===== config.mk =====
export PLATFORM = asap7
export DESIGN_NAME = des_iter_engine
export DESIGN_NICKNAME = d
export VERILOG_FILES = /design/src/rtl/des_pkg.sv /design/src/rtl/des_f.sv /design/src/rtl/des_key_step.sv /design/src/rtl/des_iter_engine.sv
export SDC_FILE = /design/constraint.sdc
export NUM_CORES = 1
export LEC_CHECK = 0
export ABC_CLOCK_PERIOD_IN_PS = 424
export BUFFER_PORTS_ARGS = -buffer_cell BUFx2_ASAP7_75t_R
export CAP_MARGIN = 40
export CORE_MARGIN = 1.5
export CORE_UTILIZATION = 45
export CORNER = BC
export CTS_CLUSTER_SIZE = 24
export DETAILED_ROUTE_END_ITERATION = 12
export GPL_ROUTABILITY_DRIVEN = 0
export PLACE_DENSITY = 0.92
export REMOVE_ABC_BUFFERS = 1
export SLEW_MARGIN = 20
export SYNTH_ARGS = -nofsm -noshare
export SYNTH_HDL_FRONTEND = slang
export SYNTH_SLANG_ARGS = --single-unit
export TNS_END_PERCENT = 100

===== constraint.sdc =====
# times in ps, capacitances in fF
create_clock -name clk -period 424 [get_ports clk]
set_clock_uncertainty 20 [all_clocks]
set_input_delay 21.2 -clock clk [delete_from_list [all_inputs] [get_ports clk]]
set_output_delay 21.2 -clock clk [all_outputs]
set_load 2 [all_outputs]

===== src/rtl/des_pkg.sv =====
// Shared DES tables, state type and combinational helper functions for the
// iterative DES engine. Bit numbering follows DES: bit 1 is the MSB.
package des_pkg;

    localparam int NUM_ROUNDS = 16;

    typedef enum logic [1:0] {
        ST_IDLE  = 2'd0,
        ST_ROUND = 2'd1,
        ST_DONE  = 2'd2
    } des_state_e;

    localparam int IP_T [64] = '{
        58, 50, 42, 34, 26, 18, 10, 2,  60, 52, 44, 36, 28, 20, 12, 4,
        62, 54, 46, 38, 30, 22, 14, 6,  64, 56, 48, 40, 32, 24, 16, 8,
        57, 49, 41, 33, 25, 17,  9, 1,  59, 51, 43, 35, 27, 19, 11, 3,
        61, 53, 45, 37, 29, 21, 13, 5,  63, 55, 47, 39, 31, 23, 15, 7};

    localparam int FP_T [64] = '{
        40, 8, 48, 16, 56, 24, 64, 32,  39, 7, 47, 15, 55, 23, 63, 31,
        38, 6, 46, 14, 54, 22, 62, 30,  37, 5, 45, 13, 53, 21, 61, 29,
        36, 4, 44, 12, 52, 20, 60, 28,  35, 3, 43, 11, 51, 19, 59, 27,
        34, 2, 42, 10, 50, 18, 58, 26,  33, 1, 41,  9, 49, 17, 57, 25};

    localparam int PC1_T [56] = '{
        57, 49, 41, 33, 25, 17,  9,   1, 58, 50, 42, 34, 26, 18,
        10,  2, 59, 51, 43, 35, 27,  19, 11,  3, 60, 52, 44, 36,
        63, 55, 47, 39, 31, 23, 15,   7, 62, 54, 46, 38, 30, 22,
        14,  6, 61, 53, 45, 37, 29,  21, 13,  5, 28, 20, 12,  4};

    localparam int PC2_T [48] = '{
        14, 17, 11, 24,  1,  5,   3, 28, 15,  6, 21, 10,
        23, 19, 12,  4, 26,  8,  16,  7, 27, 20, 13,  2,
        41, 52, 31, 37, 47, 55,  30, 40, 51, 45, 33, 48,
        44, 49, 39, 56, 34, 53,  46, 42, 50, 36, 29, 32};

    localparam int E_T [48] = '{
        32,  1,  2,  3,  4,  5,   4,  5,  6,  7,  8,  9,
         8,  9, 10, 11, 12, 13,  12, 13, 14, 15, 16, 17,
        16, 17, 18, 19, 20, 21,  20, 21, 22, 23, 24, 25,
        24, 25, 26, 27, 28, 29,  28, 29, 30, 31, 32,  1};

    localparam int P_T [32] = '{
        16,  7, 20, 21, 29, 12, 28, 17,   1, 15, 23, 26,  5, 18, 31, 10,
         2,  8, 24, 14, 32, 27,  3,  9,  19, 13, 30,  6, 22, 11,  4, 25};

    localparam int SBOX_T [8][64] = '{
        '{14, 4,13, 1, 2,15,11, 8, 3,10, 6,12, 5, 9, 0, 7,
           0,15, 7, 4,14, 2,13, 1,10, 6,12,11, 9, 5, 3, 8,
           4, 1,14, 8,13, 6, 2,11,15,12, 9, 7, 3,10, 5, 0,
          15,12, 8, 2, 4, 9, 1, 7, 5,11, 3,14,10, 0, 6,13},
        '{15, 1, 8,14, 6,11, 3, 4, 9, 7, 2,13,12, 0, 5,10,
           3,13, 4, 7,15, 2, 8,14,12, 0, 1,10, 6, 9,11, 5,
           0,14, 7,11,10, 4,13, 1, 5, 8,12, 6, 9, 3, 2,15,
          13, 8,10, 1, 3,15, 4, 2,11, 6, 7,12, 0, 5,14, 9},
        '{10, 0, 9,14, 6, 3,15, 5, 1,13,12, 7,11, 4, 2, 8,
          13, 7, 0, 9, 3, 4, 6,10, 2, 8, 5,14,12,11,15, 1,
          13, 6, 4, 9, 8,15, 3, 0,11, 1, 2,12, 5,10,14, 7,
           1,10,13, 0, 6, 9, 8, 7, 4,15,14, 3,11, 5, 2,12},
        '{ 7,13,14, 3, 0, 6, 9,10, 1, 2, 8, 5,11,12, 4,15,
          13, 8,11, 5, 6,15, 0, 3, 4, 7, 2,12, 1,10,14, 9,
          10, 6, 9, 0,12,11, 7,13,15, 1, 3,14, 5, 2, 8, 4,
           3,15, 0, 6,10, 1,13, 8, 9, 4, 5,11,12, 7, 2,14},
        '{ 2,12, 4, 1, 7,10,11, 6, 8, 5, 3,15,13, 0,14, 9,
          14,11, 2,12, 4, 7,13, 1, 5, 0,15,10, 3, 9, 8, 6,
           4, 2, 1,11,10,13, 7, 8,15, 9,12, 5, 6, 3, 0,14,
          11, 8,12, 7, 1,14, 2,13, 6,15, 0, 9,10, 4, 5, 3},
        '{12, 1,10,15, 9, 2, 6, 8, 0,13, 3, 4,14, 7, 5,11,
          10,15, 4, 2, 7,12, 9, 5, 6, 1,13,14, 0,11, 3, 8,
           9,14,15, 5, 2, 8,12, 3, 7, 0, 4,10, 1,13,11, 6,
           4, 3, 2,12, 9, 5,15,10,11,14, 1, 7, 6, 0, 8,13},
        '{ 4,11, 2,14,15, 0, 8,13, 3,12, 9, 7, 5,10, 6, 1,
          13, 0,11, 7, 4, 9, 1,10,14, 3, 5,12, 2,15, 8, 6,
           1, 4,11,13,12, 3, 7,14,10,15, 6, 8, 0, 5, 9, 2,
           6,11,13, 8, 1, 4,10, 7, 9, 5, 0,15,14, 2, 3,12},
        '{13, 2, 8, 4, 6,15,11, 1,10, 9, 3,14, 5, 0,12, 7,
           1,15,13, 8,10, 3, 7, 4,12, 5, 6,11, 0,14, 9, 2,
           7,11, 4, 1, 9,12,14, 2, 0, 6,10,13,15, 3, 5, 8,
           2, 1,14, 7, 4,10, 8,13,15,12, 9, 0, 3, 5, 6,11}};

    // Encrypt rotates left; decrypt walks the schedule backwards, so its
    // first round uses the unrotated C0/D0 (which equal C16/D16).
    localparam logic [1:0] LSHIFT [16] = '{
        2'd1, 2'd1, 2'd2, 2'd2, 2'd2, 2'd2, 2'd2, 2'd2,
        2'd1, 2'd2, 2'd2, 2'd2, 2'd2, 2'd2, 2'd2, 2'd1};
    localparam logic [1:0] RSHIFT [16] = '{
        2'd0, 2'd1, 2'd2, 2'd2, 2'd2, 2'd2, 2'd2, 2'd2,
        2'd1, 2'd2, 2'd2, 2'd2, 2'd2, 2'd2, 2'd2, 2'd1};

    function automatic logic [63:0] ip_perm(input logic [63:0] x);
        logic [63:0] y;
        y = '0;
        for (int i = 0; i < 64; i++) y[6'(63 - i)] = x[6'(64 - IP_T[i])];
        return y;
    endfunction

    function automatic logic [63:0] fp_perm(input logic [63:0] x);
        logic [63:0] y;
        y = '0;
        for (int i = 0; i < 64; i++) y[6'(63 - i)] = x[6'(64 - FP_T[i])];
        return y;
    endfunction

    function automatic logic [55:0] pc1_perm(input logic [63:0] x);
        logic [55:0] y;
        y = '0;
        for (int i = 0; i < 56; i++) y[6'(55 - i)] = x[6'(64 - PC1_T[i])];
        return y;
    endfunction

    function automatic logic [47:0] pc2_perm(input logic [55:0] x);
        logic [47:0] y;
        y = '0;
        for (int i = 0; i < 48; i++) y[6'(47 - i)] = x[6'(56 - PC2_T[i])];
        return y;
    endfunction

    function automatic logic [47:0] e_expand(input logic [31:0] x);
        logic [47:0] y;
        y = '0;
        for (int i = 0; i < 48; i++) y[6'(47 - i)] = x[5'(32 - E_T[i])];
        return y;
    endfunction

    function automatic logic [31:0] p_perm(input logic [31:0] x);
        logic [31:0] y;
        y = '0;
        for (int i = 0; i < 32; i++) y[5'(31 - i)] = x[5'(32 - P_T[i])];
        return y;
    endfunction

    // Each 6-bit group selects row {b1,b6} and column b2..b5; S1 lands in the top nibble.
    function automatic logic [31:0] sbox_sub(input logic [47:0] x);
        logic [31:0] y;
        logic [47:0] t;
        logic [5:0]  six;
        y = '0;
        t = x;
        for (int k = 0; k < 8; k++) begin
            six = t[47:42];
            t   = t << 6;
            y   = {y[27:0], 4'(SBOX_T[3'(k)][{six[5], six[0], six[4:1]}])};
        end
        return y;
    endfunction

    function automatic logic [27:0] rotl28(input logic [27:0] x, input logic [1:0] n);
        case (n)
            2'd1:    return {x[26:0], x[27]};
            2'd2:    return {x[25:0], x[27:26]};
            default: return x;
        endcase
    endfunction

    function automatic logic [27:0] rotr28(input logic [27:0] x, input logic [1:0] n);
        case (n)
            2'd1:    return {x[0], x[27:1]};
            2'd2:    return {x[1:0], x[27:2]};
            default: return x;
        endcase
    endfunction

endpackage


===== src/rtl/des_f.sv =====
// DES round function f(R, K): expand, mix with the round key, S-box, permute.
module des_f
    import des_pkg::*;
(
    input  logic [31:0] r_i,
    input  logic [47:0] k_i,
    output logic [31:0] f_o
);

    // Purely combinational round function.
    always_comb begin
        f_o = p_perm(sbox_sub(e_expand(r_i) ^ k_i));
    end

endmodule


===== src/rtl/des_key_step.sv =====
// One key-schedule step: rotate C/D for the current round and derive Ki.
module des_key_step
    import des_pkg::*;
(
    input  logic [27:0] c_i,
    input  logic [27:0] d_i,
    input  logic        decrypt_i,
    input  logic [4:0]  rnd_i,
    output logic [27:0] c_o,
    output logic [27:0] d_o,
    output logic [47:0] k_o
);

    logic [3:0]  idx;
    logic [1:0]  amt;
    logic [27:0] c_rot;
    logic [27:0] d_rot;

    // Rounds are numbered 1..16; table index is rnd-1.
    always_comb begin
        idx = 4'(rnd_i - 5'd1);
        amt = decrypt_i ? RSHIFT[idx] : LSHIFT[idx];
        if (decrypt_i) begin
            c_rot = rotr28(c_i, amt);
            d_rot = rotr28(d_i, amt);
        end else begin
            c_rot = rotl28(c_i, amt);
            d_rot = rotl28(d_i, amt);
        end
        c_o = c_rot;
        d_o = d_rot;
        k_o = pc2_perm({c_rot, d_rot});
    end

endmodule


===== src/rtl/des_iter_engine.sv =====
// Iterative DES engine: one shared round and key step reused for 16 cycles.
//
// state    | meaning
// ---------+---------------------------------------------------------
// ST_IDLE  | in_ready high; accept loads IP(block) and PC1(key)
// ST_ROUND | one Feistel round per clock, rnd = 1..16
// ST_DONE  | result held on out_block until out_ready
module des_iter_engine
    import des_pkg::*;
(
    input  logic        clk,
    input  logic        rst_n,
    input  logic        in_valid,
    output logic        in_ready,
    input  logic        in_decrypt,
    input  logic [64:1] in_block,
    input  logic [64:1] in_key,
    output logic        out_valid,
    input  logic        out_ready,
    output logic [64:1] out_block,
    output logic        busy
);

    des_state_e  state_q, state_d;
    logic [31:0] l_q, l_d, r_q, r_d;
    logic [27:0] c_q, c_d, d_q, d_d;
    logic [4:0]  rnd_q, rnd_d;
    logic        mode_q, mode_d;
    logic [64:1] out_q, out_d;

    logic [63:0] lr0;
    logic [55:0] cd0;
    logic [27:0] c_nxt, d_nxt;
    logic [47:0] k_rnd;
    logic [31:0] f_out;

    assign lr0 = ip_perm(in_block);
    assign cd0 = pc1_perm(in_key);

    des_key_step u_key_step (
        .c_i       (c_q),
        .d_i       (d_q),
        .decrypt_i (mode_q),
        .rnd_i     (rnd_q),
        .c_o       (c_nxt),
        .d_o       (d_nxt),
        .k_o       (k_rnd)
    );

    des_f u_f (
        .r_i (r_q),
        .k_i (k_rnd),
        .f_o (f_out)
    );

    // Next-state and datapath selection; everything holds unless updated.
    always_comb begin
        state_d = state_q;
        l_d     = l_q;
        r_d     = r_q;
        c_d     = c_q;
        d_d     = d_q;
        rnd_d   = rnd_q;
        mode_d  = mode_q;
        out_d   = out_q;
        case (state_q)
            ST_IDLE: begin
                if (in_valid) begin
                    l_d     = lr0[63:32];
                    r_d     = lr0[31:0];
                    c_d     = cd0[55:28];
                    d_d     = cd0[27:0];
                    mode_d  = in_decrypt;
                    rnd_d   = 5'd1;
                    state_d = ST_ROUND;
                end
            end
            ST_ROUND: begin
                l_d   = r_q;
                r_d   = l_q ^ f_out;
                c_d   = c_nxt;
                d_d   = d_nxt;
                rnd_d = rnd_q + 5'd1;
                if (rnd_q == 5'(NUM_ROUNDS)) begin
                    // Final swap: output is FP(R16 || L16).
                    out_d   = fp_perm({l_q ^ f_out, r_q});
                    state_d = ST_DONE;
                end
            end
            ST_DONE: begin
                if (out_ready) state_d = ST_IDLE;
            end
            default: state_d = ST_IDLE;
        endcase
    end

    // State and datapath registers; reset aborts any block in flight.
    always_ff @(posedge clk or negedge rst_n) begin
        if (!rst_n) begin
            state_q <= ST_IDLE;
            l_q     <= '0;
            r_q     <= '0;
            c_q     <= '0;
            d_q     <= '0;
            rnd_q   <= '0;
            mode_q  <= 1'b0;
            out_q   <= '0;
        end else begin
            state_q <= state_d;
            l_q     <= l_d;
            r_q     <= r_d;
            c_q     <= c_d;
            d_q     <= d_d;
            rnd_q   <= rnd_d;
            mode_q  <= mode_d;
            out_q   <= out_d;
        end
    end

    assign in_ready  = (state_q == ST_IDLE);
    assign out_valid = (state_q == ST_DONE);
    assign busy      = (state_q != ST_IDLE);
    assign out_block = out_q;

endmodule

===== asap7_excerpts/config.mk =====
# Some lines of asap7/config.mk
# A value set with ?= is a default, which the design's own settings replace.
export DONT_USE_CELLS          = *x1p*_ASAP7* *xp*_ASAP7*
export DONT_USE_CELLS          += SDF* ICG*
export IO_PLACER_H             ?= M4
export IO_PLACER_V             ?= M5
export PLACE_DENSITY ?= 0.60
export MIN_ROUTING_LAYER       ?= M2
export MIN_CLK_ROUTING_LAYER   ?= M4
export MAX_ROUTING_LAYER       ?= M7

===== asap7_excerpts/tech.lef =====
# Some lines of asap7/lef/asap7_tech_1x_201209.lef
LAYER M1
  TYPE ROUTING ;
  DIRECTION VERTICAL ;
  PITCH 0.036 ;
  WIDTH 0.018 ;
END M1
LAYER M2
  TYPE ROUTING ;
  DIRECTION HORIZONTAL ;
  WIDTH 0.018 ;
  PITCH 0.045 0.036 ;
END M2
LAYER M3
  TYPE ROUTING ;
  DIRECTION VERTICAL ;
  PITCH 0.036 ;
  WIDTH 0.018 ;
END M3
LAYER M4
  TYPE ROUTING ;
  DIRECTION HORIZONTAL ;
  PITCH 0.048 ;
  WIDTH 0.024 ;
END M4
LAYER M5
  TYPE ROUTING ;
  DIRECTION VERTICAL ;
  PITCH 0.048 ;
  WIDTH 0.024 ;
END M5
LAYER M6
  TYPE ROUTING ;
  DIRECTION HORIZONTAL ;
  PITCH 0.064 ;
  WIDTH 0.032 ;
END M6
LAYER M7
  TYPE ROUTING ;
  DIRECTION VERTICAL ;
  PITCH 0.064 ;
  WIDTH 0.032 ;
  TYPE ROUTING ;
  DIRECTION VERTICAL ;
END M7
# Some lines of asap7/lef/asap7sc7p5t_28_R_1x_220121a.lef
SITE asap7sc7p5t
  CLASS CORE ;
  SIZE 0.054 BY 0.270 ;
END asap7sc7p5t

===== asap7_excerpts/setRC.tcl =====
# Some lines of asap7/setRC.tcl
# kohm/um and fF/um, for estimates until the routed wires are extracted.
set_layer_rc -layer M2 -resistance 4.62311E-02 -capacitance 1.84542E-01
set_layer_rc -layer M3 -resistance 3.63251E-02 -capacitance 1.53955E-01
set_layer_rc -layer M4 -resistance 2.03083E-02 -capacitance 1.89434E-01
set_layer_rc -layer M5 -resistance 1.93005E-02 -capacitance 1.71593E-01
set_layer_rc -layer M6 -resistance 1.18619E-02 -capacitance 1.76146E-01
set_layer_rc -layer M7 -resistance 1.25311E-02 -capacitance 1.47030E-01
set_wire_rc -signal -resistance 3.23151E-02 -capacitance 1.73323E-01
set_wire_rc -clock -resistance 5.13971E-02 -capacitance 1.44549E-01

===== asap7_excerpts/cells.lib =====
/* Parts of the Liberty data used for synthesis and timing (excerpt, values as in the source). It
   holds, for a selection of cell families, the type with the most total area after synthesis (run
   1). Some cells of the worst setup path after layout (run 1) are included. Delay tables are given
   for some arcs of that path. The other tables are samples, cut to their first index points. All
   files have the units and conditions of the first. Other cells, attributes and tables are omitted.
   */
/* asap7/lib/NLDM/asap7sc7p5t_AO_RVT_FF_nldm_211120.lib.gz */
library (asap7sc7p5t_AO_RVT_FF_nldm_211120) {
  delay_model : table_lookup;
  capacitive_load_unit (1,ff);
  leakage_power_unit : "1pW";
  time_unit : "1ps";
  voltage_unit : "1V";
  nom_temperature : 0;
  nom_voltage : 0.77;
  operating_conditions (PVT_0P77V_0C) {
    process : 1;
    temperature : 0;
    voltage : 0.77;
  }
  cell (AOI21x1_ASAP7_75t_R) {
    area : 0.11664;
    leakage_power () {
      value : 80.7926;
    }
    pin (Y) {
      direction : output;
      function : "(!A1 * !B) + (!A2 * !B)";
      max_capacitance : 23.04;
    }
    pin (A1) {
      direction : input;
      capacitance : 1.23979;
    }
    pin (A2) {
      direction : input;
      capacitance : 1.08977;
    }
    pin (B) {
      direction : input;
      capacitance : 1.24162;
    }
  }
}
/* asap7/lib/NLDM/asap7sc7p5t_INVBUF_RVT_FF_nldm_220122.lib.gz */
library (asap7sc7p5t_INVBUF_RVT_FF_nldm_211120) {
  lu_table_template (delay_template_7x7_x1) {
    variable_1 : input_net_transition;
    variable_2 : total_output_net_capacitance;
  }
  power_lut_template (power_template_7x7_x1) {
    variable_1 : input_transition_time;
    variable_2 : total_output_net_capacitance;
  }
  cell (BUFx2_ASAP7_75t_R) {
    area : 0.0729;
    leakage_power () {
      value : 86.9786;
    }
    pin (Y) {
      direction : output;
      function : "A";
      max_capacitance : 92.16;
      internal_power () {
        related_pin : "A";
        rise_power (power_template_7x7_x1) {
          index_1 ("5, 10, 20");
          index_2 ("1.44, 2.88, 5.76");
          values ( \
            "0.225307, 0.235589, 0.246502", \
            "0.218563, 0.227516, 0.237905", \
            "0.212837, 0.219092, 0.224657" \
          );
        }
      }
    }
    pin (A) {
      direction : input;
      capacitance : 0.577042;
    }
  }
  cell (INVx3_ASAP7_75t_R) {
    area : 0.0729;
    pin (Y) {
      direction : output;
      function : "!A";
      max_capacitance : 92.16;
      timing () {
        related_pin : "A";
        timing_sense : negative_unate;
        timing_type : combinational;
        cell_fall (delay_template_7x7_x1) {
          index_1 ("5, 10, 20, 40, 80, 160, 320");
          index_2 ("1.44, 2.88, 5.76, 11.52, 23.04, 46.08, 92.16");
          values ( \
            "3.94595, 5.15738, 7.41293, 11.901, 20.8236, 38.685, 74.3975", \
            "4.88319, 6.47355, 8.99894, 13.435, 22.4194, 40.3153, 75.9561", \
            "6.05869, 8.23703, 11.5694, 16.7122, 25.6521, 43.4184, 79.0566", \
            "7.5174, 10.3766, 14.8628, 21.7159, 32.1808, 49.7489, 85.6011", \
            "9.16174, 12.9761, 18.9832, 28.1473, 41.9186, 62.8259, 98.5197", \
            "10.7417, 15.8353, 23.78, 36.1412, 54.7289, 82.2742, 124.39", \
            "11.5176, 18.3699, 29.0326, 45.4385, 70.5542, 107.662, 162.674" \
          );
        }
      }
    }
    pin (A) {
      direction : input;
      capacitance : 1.95945;
    }
  }
}
/* asap7/lib/NLDM/asap7sc7p5t_SIMPLE_RVT_FF_nldm_211120.lib.gz */
library (asap7sc7p5t_SIMPLE_RVT_FF_nldm_250407) {
  lu_table_template (delay_template_7x7) {
    variable_1 : input_net_transition;
    variable_2 : total_output_net_capacitance;
  }
  cell (NAND2x2_ASAP7_75t_R) {
    area : 0.1458;
    pin (Y) {
      direction : output;
      function : "(!A) + (!B)";
      max_capacitance : 92.16;
      timing () {
        related_pin : "B";
        timing_sense : negative_unate;
        timing_type : combinational;
        cell_rise (delay_template_7x7) {
          index_1 ("5, 10, 20, 40, 80, 160, 320");
          index_2 ("1.44, 2.88, 5.76, 11.52, 23.04, 46.08, 92.16");
          values ( \
            "6.34255, 8.44249, 12.4331, 20.1678, 35.4578, 65.9191, 126.773", \
            "7.92297, 10.0419, 14.0515, 21.8378, 37.182, 67.673, 128.519", \
            "10.1703, 12.9648, 17.418, 25.23, 40.6147, 71.1516, 132.055", \
            "13.4707, 17.103, 22.9483, 32.1045, 47.5638, 78.1597, 139.102", \
            "18.4065, 23.1983, 30.8732, 42.9056, 61.3501, 92.3147, 153.208", \
            "26.0384, 32.2279, 42.4121, 58.3301, 82.613, 119.963, 181.664", \
            "38.362, 46.5426, 59.8287, 80.7345, 113.105, 162.384, 237.035" \
          );
        }
      }
    }
    pin (A) {
      direction : input;
      capacitance : 2.09909;
    }
    pin (B) {
      direction : input;
      capacitance : 2.22176;
    }
  }
}
/* asap7/lib/NLDM/asap7sc7p5t_SEQ_RVT_FF_nldm_220123.lib */
library (asap7sc7p5t_SEQ_RVT_FF_nldm_220123) {
  power_lut_template (passive_power_template_7x1) {
    variable_1 : input_transition_time;
  }
  cell (DFFASRHQNx1_ASAP7_75t_R) {
    area : 0.37908;
    leakage_power () {
      value : 190.671;
    }
    pin (QN) {
      direction : output;
      function : "IQN";
      max_capacitance : 46.08;
    }
    pin (CLK) {
      direction : input;
      capacitance : 0.503152;
      internal_power () {
        when : "(!D * !RESETN * !SETN * !QN)";
        rise_power (passive_power_template_7x1) {
          index_1 ("5, 10, 20");
          values ( \
            "0.3345, 0.32966, 0.324972" \
          );
        }
      }
    }
    pin (D) {
      direction : input;
      capacitance : 0.623429;
    }
    pin (RESETN) {
      direction : input;
      capacitance : 0.802909;
    }
    pin (SETN) {
      direction : input;
      capacitance : 1.16446;
    }
    ff (IQN,IQNN) {
      clear : "!SETN";
      clocked_on : "CLK";
      next_state : "!D";
      preset : "!RESETN";
    }
  }
}

# Yosys cells after proc, flatten, opt, wreduce, memory -nomap -nowiden
# Memory sizes are Yosys's and may differ from the RTL's.
# Index checks and enable logic that the tools add are counted.
# word_totals
elab_cells	73
memories	6
rom_bits	8256
inputBits	133
register_bits	116
# memory_table
memory	words	word_bits	read_ports	rd_clocked_by_memory_dff	wr	line	rtl
(no name shown)	64	32	1	0	0	des_pkg.sv:142	y = {y[27:0], 4'(SBOX_T[3'(k)][{six[5], six[0], six[4:1]}])};
(no name shown)	64	32	1	0	0	des_pkg.sv:142	
(no name shown)	64	32	1	0	0	des_pkg.sv:142	
(no name shown)	64	32	1	0	0	des_pkg.sv:142	
(no name shown)	16	2	1	0	0	des_key_step.sv:22	amt = decrypt_i ? RSHIFT[idx] : LSHIFT[idx];
(no name shown)	16	2	1	0	0	des_key_step.sv:22	
# classes
muxes	28
n_lt_le_gt_ge	5
n_reduce_logical	8
eq_ne	9
n_addsub	2
n_bitwise	7
# ops
cell	n
28-bit one-hot mux with 2 select lines	3
32-bit one-hot mux with 2 select lines	2
32-bit two-way mux	2
28-bit two-way mux	2
32-bit by 16-bit bitwise XOR with 32-bit output	1
7-bit greater-or-equal comparator, second input constant	4
6-bit NOT with 7-bit output	4
24-bit bitwise XOR	1
2-bit two-way mux	10
3-bit two-way mux	4
5-bit one-hot mux with 2 select lines	1
4-bit two-way mux	2
2-bit one-hot mux with 3 select lines	1
2-bit AND reduction	3
3-bit AND reduction	2
5-bit by 1-bit adder with 5-bit output, second input constant	1
5-bit equality test, second input constant	1
5-bit greater-or-equal comparator, second input constant	1
5-bit two-way mux	1
4-bit NOT with 5-bit output	1
2-bit by 1-bit equality test with 1-bit output, second input constant	2
2-bit equality test, second input constant	2
2-bit != test, second input constant	2
2-bit nonzero test	2
other kinds (4)	4

# Longest topological paths before layout
# Gate-level depths: netlist (run 1).
# logic_depth
depth_word	16
mapped_depth	6
ltp_nobuf	4

# Hierarchy
# A second synthesis (run 1) with hierarchy kept.
# hier_totals
cells_unflattened	1005
hier_area_um2	137.956
# by_module_without_submodules
module	cells_per_inst	n_inst	area_each_um2
des_iter_engine	647	1	100.252
des_key_step	325	1	35.327
des_f	33	1	2.377

# Worst setup path after synthesis (run 1)
# OpenSTA, ideal clock, no wires.
# synth_path
path_type	register to register
startpoint	register state_q[0]
endpoint	register r_q[13]
arrival_time_ps	142.8
path_slack_ps	246.0
path_stages_with_launch	6
path_cell_list	DFFASRHQNx1 > INVx3 > OA21x2 > BUFx3 > OA211x2 > AOI21x1
# synth_via
elab_chain_cells	3
elab_cells_between_ends	6
# synth_lines
element	line	rtl
start: declaration	des_iter_engine.sv:24	des_state_e state_q, state_d;
start signal: assignment	des_iter_engine.sv:109	state_q <= state_d;
2-bit by 1-bit equality test with 1-bit output or 2-bit logical NOT (tied branches)	des_iter_engine.sv:66	case (state_q)
2-bit nonzero test (no line) or 2-bit != test (tied branches)	--	
2-bit AND reduction (no line)	--	
end signal: assignment	des_iter_engine.sv:111	r_q <= r_d;
end: declaration	des_iter_engine.sv:25	logic [31:0] l_q, l_d, r_q, r_d;
# Several ways; a longest one is shown, not always the timed one.
# A chain may end at the register's enable or synchronous reset.

# Worst setup path after layout (run 1)
# layout_path
startpoint	register state_q[0]
endpoint	register out_q, in the netlist out_block[28]
# layout_via
elab_chain_cells	2
# layout_lines
element	line	rtl
2-bit by 1-bit equality test with 1-bit output	des_iter_engine.sv:66	
2-bit AND reduction (no line)	--	
end signal: assignment	des_iter_engine.sv:116	out_q <= out_d;
end: declaration	des_iter_engine.sv:29	logic [64:1] out_q, out_d;
# No other way between the ends.

# Cells and area after synthesis (run 1), for the excerpt's cell types
# synth_cell_usage
cell	n	area_um2
DFFASRHQNx1	50	18.954
BUFx2	51	3.718
AOI21x1	23	2.683
NAND2x2	2	0.292
INVx3	1	0.073
types not in the excerpt (22)	134	12.043
all cells	261	37.762

# Cell delays on the worst setup path of the routed design (run 1)
# Loads are pin plus wire capacitance. Wire resistance can move a delay away from a plain table lookup.
# layout_path_start
path_type	register to register
launch_clock_arrival_ps	40.7
# layout_arcs
cell	arc	edge_in_out	wire_delay_in_ps	in_slew_ps	load_cap_fF	arc_delay_ps	t_out_ps
DFFASRHQNx1	CLK->QN	rise->rise	0.0	31.9	15.10	87.7	128.4
INVx3	A->Y	rise->fall	1.8	100.8	5.16	18.7	148.9
AND2x2	A->Y	fall->fall	0.3	27.3	26.47	49.4	198.6
NAND2x2	B->Y	fall->rise	4.6	76.8	18.11	51.1	254.3
OA21x2	A2->Y	rise->rise	2.5	73.9	0.80	26.1	282.9
# layout_path_end
arrival_time_ps	282.9
t_required_ps	432.2
path_slack_ps	149.2

==> results of run 1 <==
[kinds of logic (layout without fill, tap and decap cells)]
logic type	after synthesis	in the layout
AND/OR/NAND/NOR	35	35
flip-flops	50	50
other	2	98
buffers and inverters	101	128
AO/OA/AOI/OAI	73	73
[sequential cells by signal, indices dropped and copies added, names as in the netlist]
name / cells
r_q: 16
l_q: 11
rnd_q: 5
state_q: 2
out_block: 16
[what timing repair did]
item | 4_1_cts | 5_1_grt
setup buffers | 0 | 0
hold buffers | 42 | 1
hold endpoints to repair | 67 | 2
endpoints found under the setup margin | 0 | 0
[layer usage]
layer / track usage, % / vias up / part of all wire, %
M7: 0 / - / 0
M6: 0 / 0 / 0
M5: 1.60 / 0 / 4.1
M4: 3.50 / 37 / 16
M3: 12.1 / 226 / 48
M2: 13.5 / 1419 / 33
M1: - / 961 / -
[power groups by stage]
stage | logic [mW] | clock network (mW) | registers (mW)
after floorplan | 0.304 | 0 | 0.369
after global placement | 0.365 | 0 | 0.377
after detailed placement | 0.374 | 0 | 0.381
after CTS | 0.384 | 0.0994 | 0.375
after global routing | 0.405 | 0.105 | 0.381
final | 0.385 | 0.0995 | 0.375
[worst max-delay path, cell delays in order (launching register included)]
cell         delay (ps)
DFFASRHQNx1          88
INVx3                19
AND2x2               49
NAND2x2              51
OA21x2               26
[cells in the final DEF, fill, tap and decap left out]
master,synthesis,layout
AND3x1,12,12
BUFx2,51,87
NAND2x1,3,3
AND5x2,1,1
BUFx8,0,1
BUFx12,0,1
OAI21x1,3,3
INVx1,36,36
AND2x2,2,2
NOR2x1,2,2
INVx2,2,2
TIEHIx1,1,50
NAND2x2,2,2
DFFASRHQNx1,50,50
TIELOx1,1,48
AO21x1,8,8
OR3x1,12,12
INVx3,1,1
AO22x1,1,1
OR4x1,1,1
AOI21x1,23,23
OA21x2,10,10
AO32x1,5,5
OA211x2,11,11
OAI22x1,12,12
[area by class of cell]
cell class | count | area, um2
clock buffer | 8 | 0.846
fill | 376 | 35.7
multi-input combinational | 108 | 11.9
inverter | 39 | 1.76
timing repair buffer | 81 | 5.90
sequential | 50 | 19.0
tie | 98 | 4.29
tap | 66 | 1.92
[worst min path at each step]
stage / startpoint / to / slack, ps / depth (start not counted)
2_1_floorplan: rst_n / l_q[13] / -16 / 0
3_3_place_gp: in_block[26] / r_q[4] / 17 / 2
3_5_place_dp: in_block[4] / r_q[15] / 18 / 2
4_1_cts: rst_n / out_block[30] / 0.6 / 2
5_1_grt: in_valid / r_q[15] / 4 / 4
6_report: in_valid / r_q[15] / 5 / 4
[stage by stage]
stage / util [%] / instances / cell area, um2
final: 56.1 / 450 / 45.6
after global routing: 56.1 / 450 / 45.6
after CTS: 56.0 / 449 / 45.5
after detailed placement: 51.2 / 399 / 41.6
after global placement: 51.2 / 399 / 41.6
after floorplan: - / 295 / 36.9
==> results.py, run 1 <==
metrics = {
    "power_and_ir_drop": {
        "internal-power_uw": 526,
        "power_uw": 860,
        "power_switching_uw": 334,
        "vdd_drop_max_mv": 4.37,
        "power.density_nw_per_um2": 18900,
        "pwr-share-seq_pct": 43.7,
        "clkPwrFrac_pct": 11.6,
        "netSwitchingFraction_pct": 38.8,
        "p_comb_share_pct": 44.7,
        "p_leak_nw": 18.0,
    },
    "detailed_routing": {
        "dr.first_iter.drc_count": 94,
        "wl_m2_um": 249,
        "vias": 2643,
        "ant_nets": 0,
        "drc": 0,
        "wl_m4_um": 119,
        "vias_per_cell": 5.87,
        "wl_per_cell_um": 1.70,
        "route.m3.wl_um": 364,
        "drt_first_pass_iters": 3,
        "routed_wl_um": 764,
    },
    "sta": {
        "relSlewSlack_pct": 50.5,
        "whs_ps": 4.65,
        "fin_tns_setup_ps": 0,
        "finalHoldViolations": 0,
        "rsz0062_at_grt": "false",
        "clock.fmax_mhz": 3640,
        "drv_slew": 0,
        "setup_viol": 0,
        "period_minus_slack_ps": 275,
        "fin_ws_ps": 149,
        "tightestPinTransition_ps": 159,
        "min_period_over_period_pct": 64.8,
    },
    "cts": {
        "clkLatencyLatePin_ps": 42,
        "cts_buffers": 5,
        "cts_resized": 0,
        "cts_tree": "done",
        "clock-sinks": 50,
        "clockBufferDepth": 2,
        "htreeDepth": 2,
        "cts_root_buffer": "BUFx2",
        "clkTransAtPathRegs_ps": 32,
    },
    "synthesis": {
        "synth-compound-area-share_pct": 22.5,
        "synth-async-reset-ratio_pct": 100,
        "yosysTopAreaCellShare_pct": 50.2,
        "synth_flop_cell": "DFFASRHQNx1",
        "synth_top_cell_by_area": "DFFASRHQNx1",
        "synthTopCellsByCount": "51 x BUFx2, 50 x DFFASRHQNx1, 36 x INVx1, 23 x AOI21x1",
        "synth-xor-area-share_pct": 0,
        "ys_seq_area_share_pct": 50.2,
        "avgSynthCellArea_um2": 0.145,
        "yosys_warnings": 2,
        "synthAdderAreaFrac_pct": 0,
        "synth_comb_area_leader": "compound AO/OA/AOI/OAI gates",
        "synth.area.top_cells": "DFFASRHQNx1 50%, BUFx2 9.8%, AOI21x1 7.1%",
        "synth-simple-area-share_pct": 9.00,
        "yosysMostFrequentCell": "BUFx2",
        "synth_cell_types": 27,
        "ys_ff_latch": 50,
        "synthCells": 261,
        "syn_area_um2": 37.8,
    },
    "critical_path": {
        "worst_ep_required_time_ps": 432,
        "crit_arrival_ps": 283,
        "r2r_cells": 4,
        "cp_max_fo": 32,
        "r2r_end": "out_block[28]",
        "crit_start": "state_q[0]",
        "crit_path_start_kind": "flop",
        "critPathCapture": "out_block[28]",
        "r2r_start": "state_q[0]",
        "reg2reg_slack_ps": 149,
        "end_kind": "flop",
        "worstSetupPathType": "reg -> reg",
    },
    "place": {
        "dp_hpwl_um": 543,
        "place_worst_setup_slack_ps": 157,
        "portBuffers": 38,
    },
    "floorplan": {
        "num_rows": 33,
        "die_w_um": 12.2,
        "die_area_um2": 148,
        "ioPinCount": 200,
        "initial_utilization_pct": 46.4,
        "die_h_um": 12.2,
        "coreArea_um2": 81.3,
    },
    "layout": {
        "diodes": 0,
        "nets": 516,
        "layout-drive-gt1-share_pct": 30.7,
        "area_growth_pct": 20.7,
    },
    "global_route": {
        "grt_max_degree": 51,
        "grt_pass1_wl_um": 1230,
        "first_global_vias": 2485,
        "grt-ovfl-total": 0,
        "grt_usage_pct": 6.27,
    },
    "min_path": {
        "hold_class": "in -> reg",
    },
    "run_status": {
        "status": "finished clean",
    },
    "flow_run": {
        "max-cap-violations": 0,
    },
}
Note: power is estimated with default switching activity, not from simulation.
==> run 2, diff against run 1 <==
--- a/config.mk
+++ b/config.mk
@@ -5,7 +5,8 @@
 export SDC_FILE = /design/constraint.sdc
 export NUM_CORES = 1
 export LEC_CHECK = 0
-export ABC_CLOCK_PERIOD_IN_PS = 424
+export ABC_AREA = 1
+export ABC_CLOCK_PERIOD_IN_PS = 260
 export BUFFER_PORTS_ARGS = -buffer_cell BUFx2_ASAP7_75t_R
 export CAP_MARGIN = 40
 export CORE_MARGIN = 1.5
@@ -14,7 +15,7 @@
 export CTS_CLUSTER_SIZE = 24
 export DETAILED_ROUTE_END_ITERATION = 12
 export GPL_ROUTABILITY_DRIVEN = 0
-export PLACE_DENSITY = 0.92
+export PLACE_DENSITY = 0.89
 export REMOVE_ABC_BUFFERS = 1
 export SLEW_MARGIN = 20
 export SYNTH_ARGS = -nofsm -noshare
==> constraint.sdc (replaced) <==
# times in ps, capacitances in fF
create_clock -name clk -period 260 [get_ports clk]
set_clock_uncertainty 20 [all_clocks]
set_input_delay 13 -clock clk [delete_from_list [all_inputs] [get_ports clk]]
set_output_delay 13 -clock clk [all_outputs]
set_load 2 [all_outputs]
==> run 2 against run 1 <==
Global-route usage decreased by 0.072 points; setup slack got worse by 120 ps; first-iteration DRC count decreased by 20%; clock-buffer cell count unchanged; largest power group unchanged; worst hold slack got worse by 3.8 ps; clock power increased by 67%; largest cell class unchanged; fmax increased by 21%; routed wire length increased by 11%; cell count increased by 12%; cell area increased by 15%.
==> results.py, run 2 <==
metrics = {
    "critical_path": {
        "crit_path_start_kind": "flop",
        "slowest_stage": "DFFASRHQNx1",
        "cpPeakStageDelay_ps": 65,
        "crit_arrival_ps": 236,
        "worst_ep_required_time_ps": 269,
        "end_kind": "flop",
        "worstPathBufferInverterCount": 2,
        "worstPathCellList": "NAND2x2 -> BUFx6f -> NAND2x1 -> BUFx2 -> OAI21x1 -> AO21x1",
        "worstSetupPathType": "reg -> reg",
        "cp_top_family": "flip-flops",
        "cp_max_fo": 52,
    },
    "synthesis": {
        "synthTopCellsByCount": "51 x BUFx2, 50 x DFFASRHQNx1, 37 x INVx1, 31 x OAI21x1, 21 x NAND2x1",
        "synth_top_cell_by_area": "DFFASRHQNx1",
        "synth.area.top_cells": "DFFASRHQNx1 44%, BUFx2 8.6%, OAI21x1 8.4%",
        "avgSynthCellArea_um2": 0.148,
        "ys_ff_latch": 50,
        "ys_seq_area_share_pct": 44.1,
        "yosys_warnings": 2,
        "synth_flop_cell": "DFFASRHQNx1",
        "synth-async-reset-ratio_pct": 100,
        "synth_cell_types": 26,
        "yosysTopAreaCellShare_pct": 44.1,
        "yosysMostFrequentCell": "BUFx2",
        "synthCells": 290,
        "syn_area_um2": 43.0,
    },
    "detailed_routing": {
        "routed_wl_um": 845,
        "drt_first_pass_iters": 2,
        "dr.first_iter.drc_count": 75,
        "vias_per_cell": 5.61,
        "vias": 2835,
        "ant_nets": 0,
        "drc": 0,
        "wl_per_cell_um": 1.67,
    },
    "layout": {
        "layout-drive-gt1-share_pct": 34.3,
        "diodes": 0,
        "nets": 567,
        "fin_area_um2": 52.5,
        "regArea_um2": 19.0,
        "layout_common_cells": "104 x BUFx2, 50 x DFFASRHQNx1, 50 x TIEHIx1",
        "multi_input_area_um2": 17.0,
        "area_growth_pct": 22.2,
        "final_common_cell": "BUFx2",
        "nFillCells": 452,
    },
    "cts": {
        "cts_root_buffer": "BUFx2",
        "hold_buffers": 59,
        "clkLatencyLatePin_ps": 42,
        "cts_buffers": 5,
        "htreeDepth": 2,
        "cts_tree": "done",
        "cts_resized": 0,
        "clock-sinks": 50,
        "clockBufferDepth": 2,
        "clkTransAtPathRegs_ps": 31,
        "post-cts-setup-buffer-count": 0,
    },
    "floorplan": {
        "initial_utilization_pct": 46.8,
        "num_rows": 35,
        "die_area_um2": 163,
        "ioPinCount": 200,
        "die_w_um": 12.8,
        "die_h_um": 12.8,
        "coreArea_um2": 91.9,
    },
    "sta": {
        "clock.fmax_mhz": 4410,
        "whs_ps": 0.858,
        "period_minus_slack_ps": 227,
        "fin_ws_ps": 33.2,
        "relSlewSlack_pct": 44.9,
        "tightestPinTransition_ps": 176,
        "setup_viol": 0,
        "finalHoldViolations": 0,
        "min_period_over_period_pct": 87.2,
        "rsz0062_at_grt": "false",
        "drv_slew": 0,
    },
    "global_route": {
        "grt_usage_pct": 6.20,
        "grt_max_degree": 53,
        "grt-ovfl-total": 0,
        "grt_pass1_wl_um": 1340,
        "first_global_vias": 2810,
    },
    "power_and_ir_drop": {
        "p_leak_nw": 23.4,
        "power.density_nw_per_um2": 25700,
        "vdd_drop_max_mv": 10.0,
        "power_mw": 1.35,
    },
    "place": {
        "dp_hpwl_um": 589,
        "portBuffers": 38,
        "place_worst_setup_slack_ps": 51.6,
        "place_area_um2": 47.3,
    },
    "min_path": {
        "hold_class": "in -> reg",
    },
    "flow_run": {
        "max-cap-violations": 0,
    },
    "run_status": {
        "status": "finished clean",
    },
}
-- run 2: cell count changes after synthesis, sizes merged, moves of 12 or more --
cell	before	now
NAND3	0	17
OAI21	3	31
AOI21	23	1
OR3	12	0
NAND2	5	34
-- run 2: cells by family after synthesis --
| logic type | synth area share (%) |
|---|---|
| buf+inv | 16.1 |
| simple gates | 21.9 |
| other cells | 0.204 |
| compound gates | 17.3 |
| flops | 44.1 |
| xor+xnor | 0.373 |
-- run 2: through the flow --
step	setup TNS (ps)	utilization, %	cells
after CTS	0	57.1	504
after detailed placement	0	51.5	437
after floorplan	-1172	-	325
final	0	57.2	505
after global routing	0	57.2	505
after global placement	0	51.5	437
-- run 2: where the power goes --
group          internal (mW)  leakage [nW]  switching, mW
logic                  0.259          17.4          0.420
clock network         0.0746         0.641         0.0915
registers              0.412          5.36         0.0944
-- run 2: worst paths after layout --
kind                         startpoint       to  slack (ps)  cells after the start
max                          state_q[1]  r_q[28]          33                      6
min                        in_block[18]   r_q[5]         0.9                      6
max reg2reg                  state_q[1]  r_q[28]          33                      6
min reg2reg                     r_q[28]  l_q[28]          16                      1
max in group asynchronous         rst_n  r_q[12]         171                      4
min in group asynchronous         rst_n  l_q[22]           4                      4
-- run 2: cell type report --
class | count | area share [%]
flip-flops and latches | 50 | 36.1
multi-input cells | 137 | 32.4
repair buffers | 102 | 14.4
tie cells | 98 | 8.16
well taps | 70 | 3.89
inverters | 40 | 3.42
clock buffers | 8 | 1.61
-- run 2: metal layers --
| metal | track usage [%] | wire length [um] | vias up |
|---|---|---|---|
| M1 | - | - | 1050 |
| M2 | 13.2 | 308 | 1542 |
| M3 | 13.1 | 418 | 205 |
| M4 | 2.37 | 86 | 38 |
| M5 | 1.52 | 32 | 0 |
| M6 | 0 | 0 | 0 |
| M7 | 0 | 0 | - |
-- run 2: worst register-to-register path, stage by stage (launching register included) --
cell and delay [ps]:
DFFASRHQNx1 65, NAND2x2 21, BUFx6f 38, NAND2x1 32, BUFx2 18, OAI21x1 5
AO21x1 15
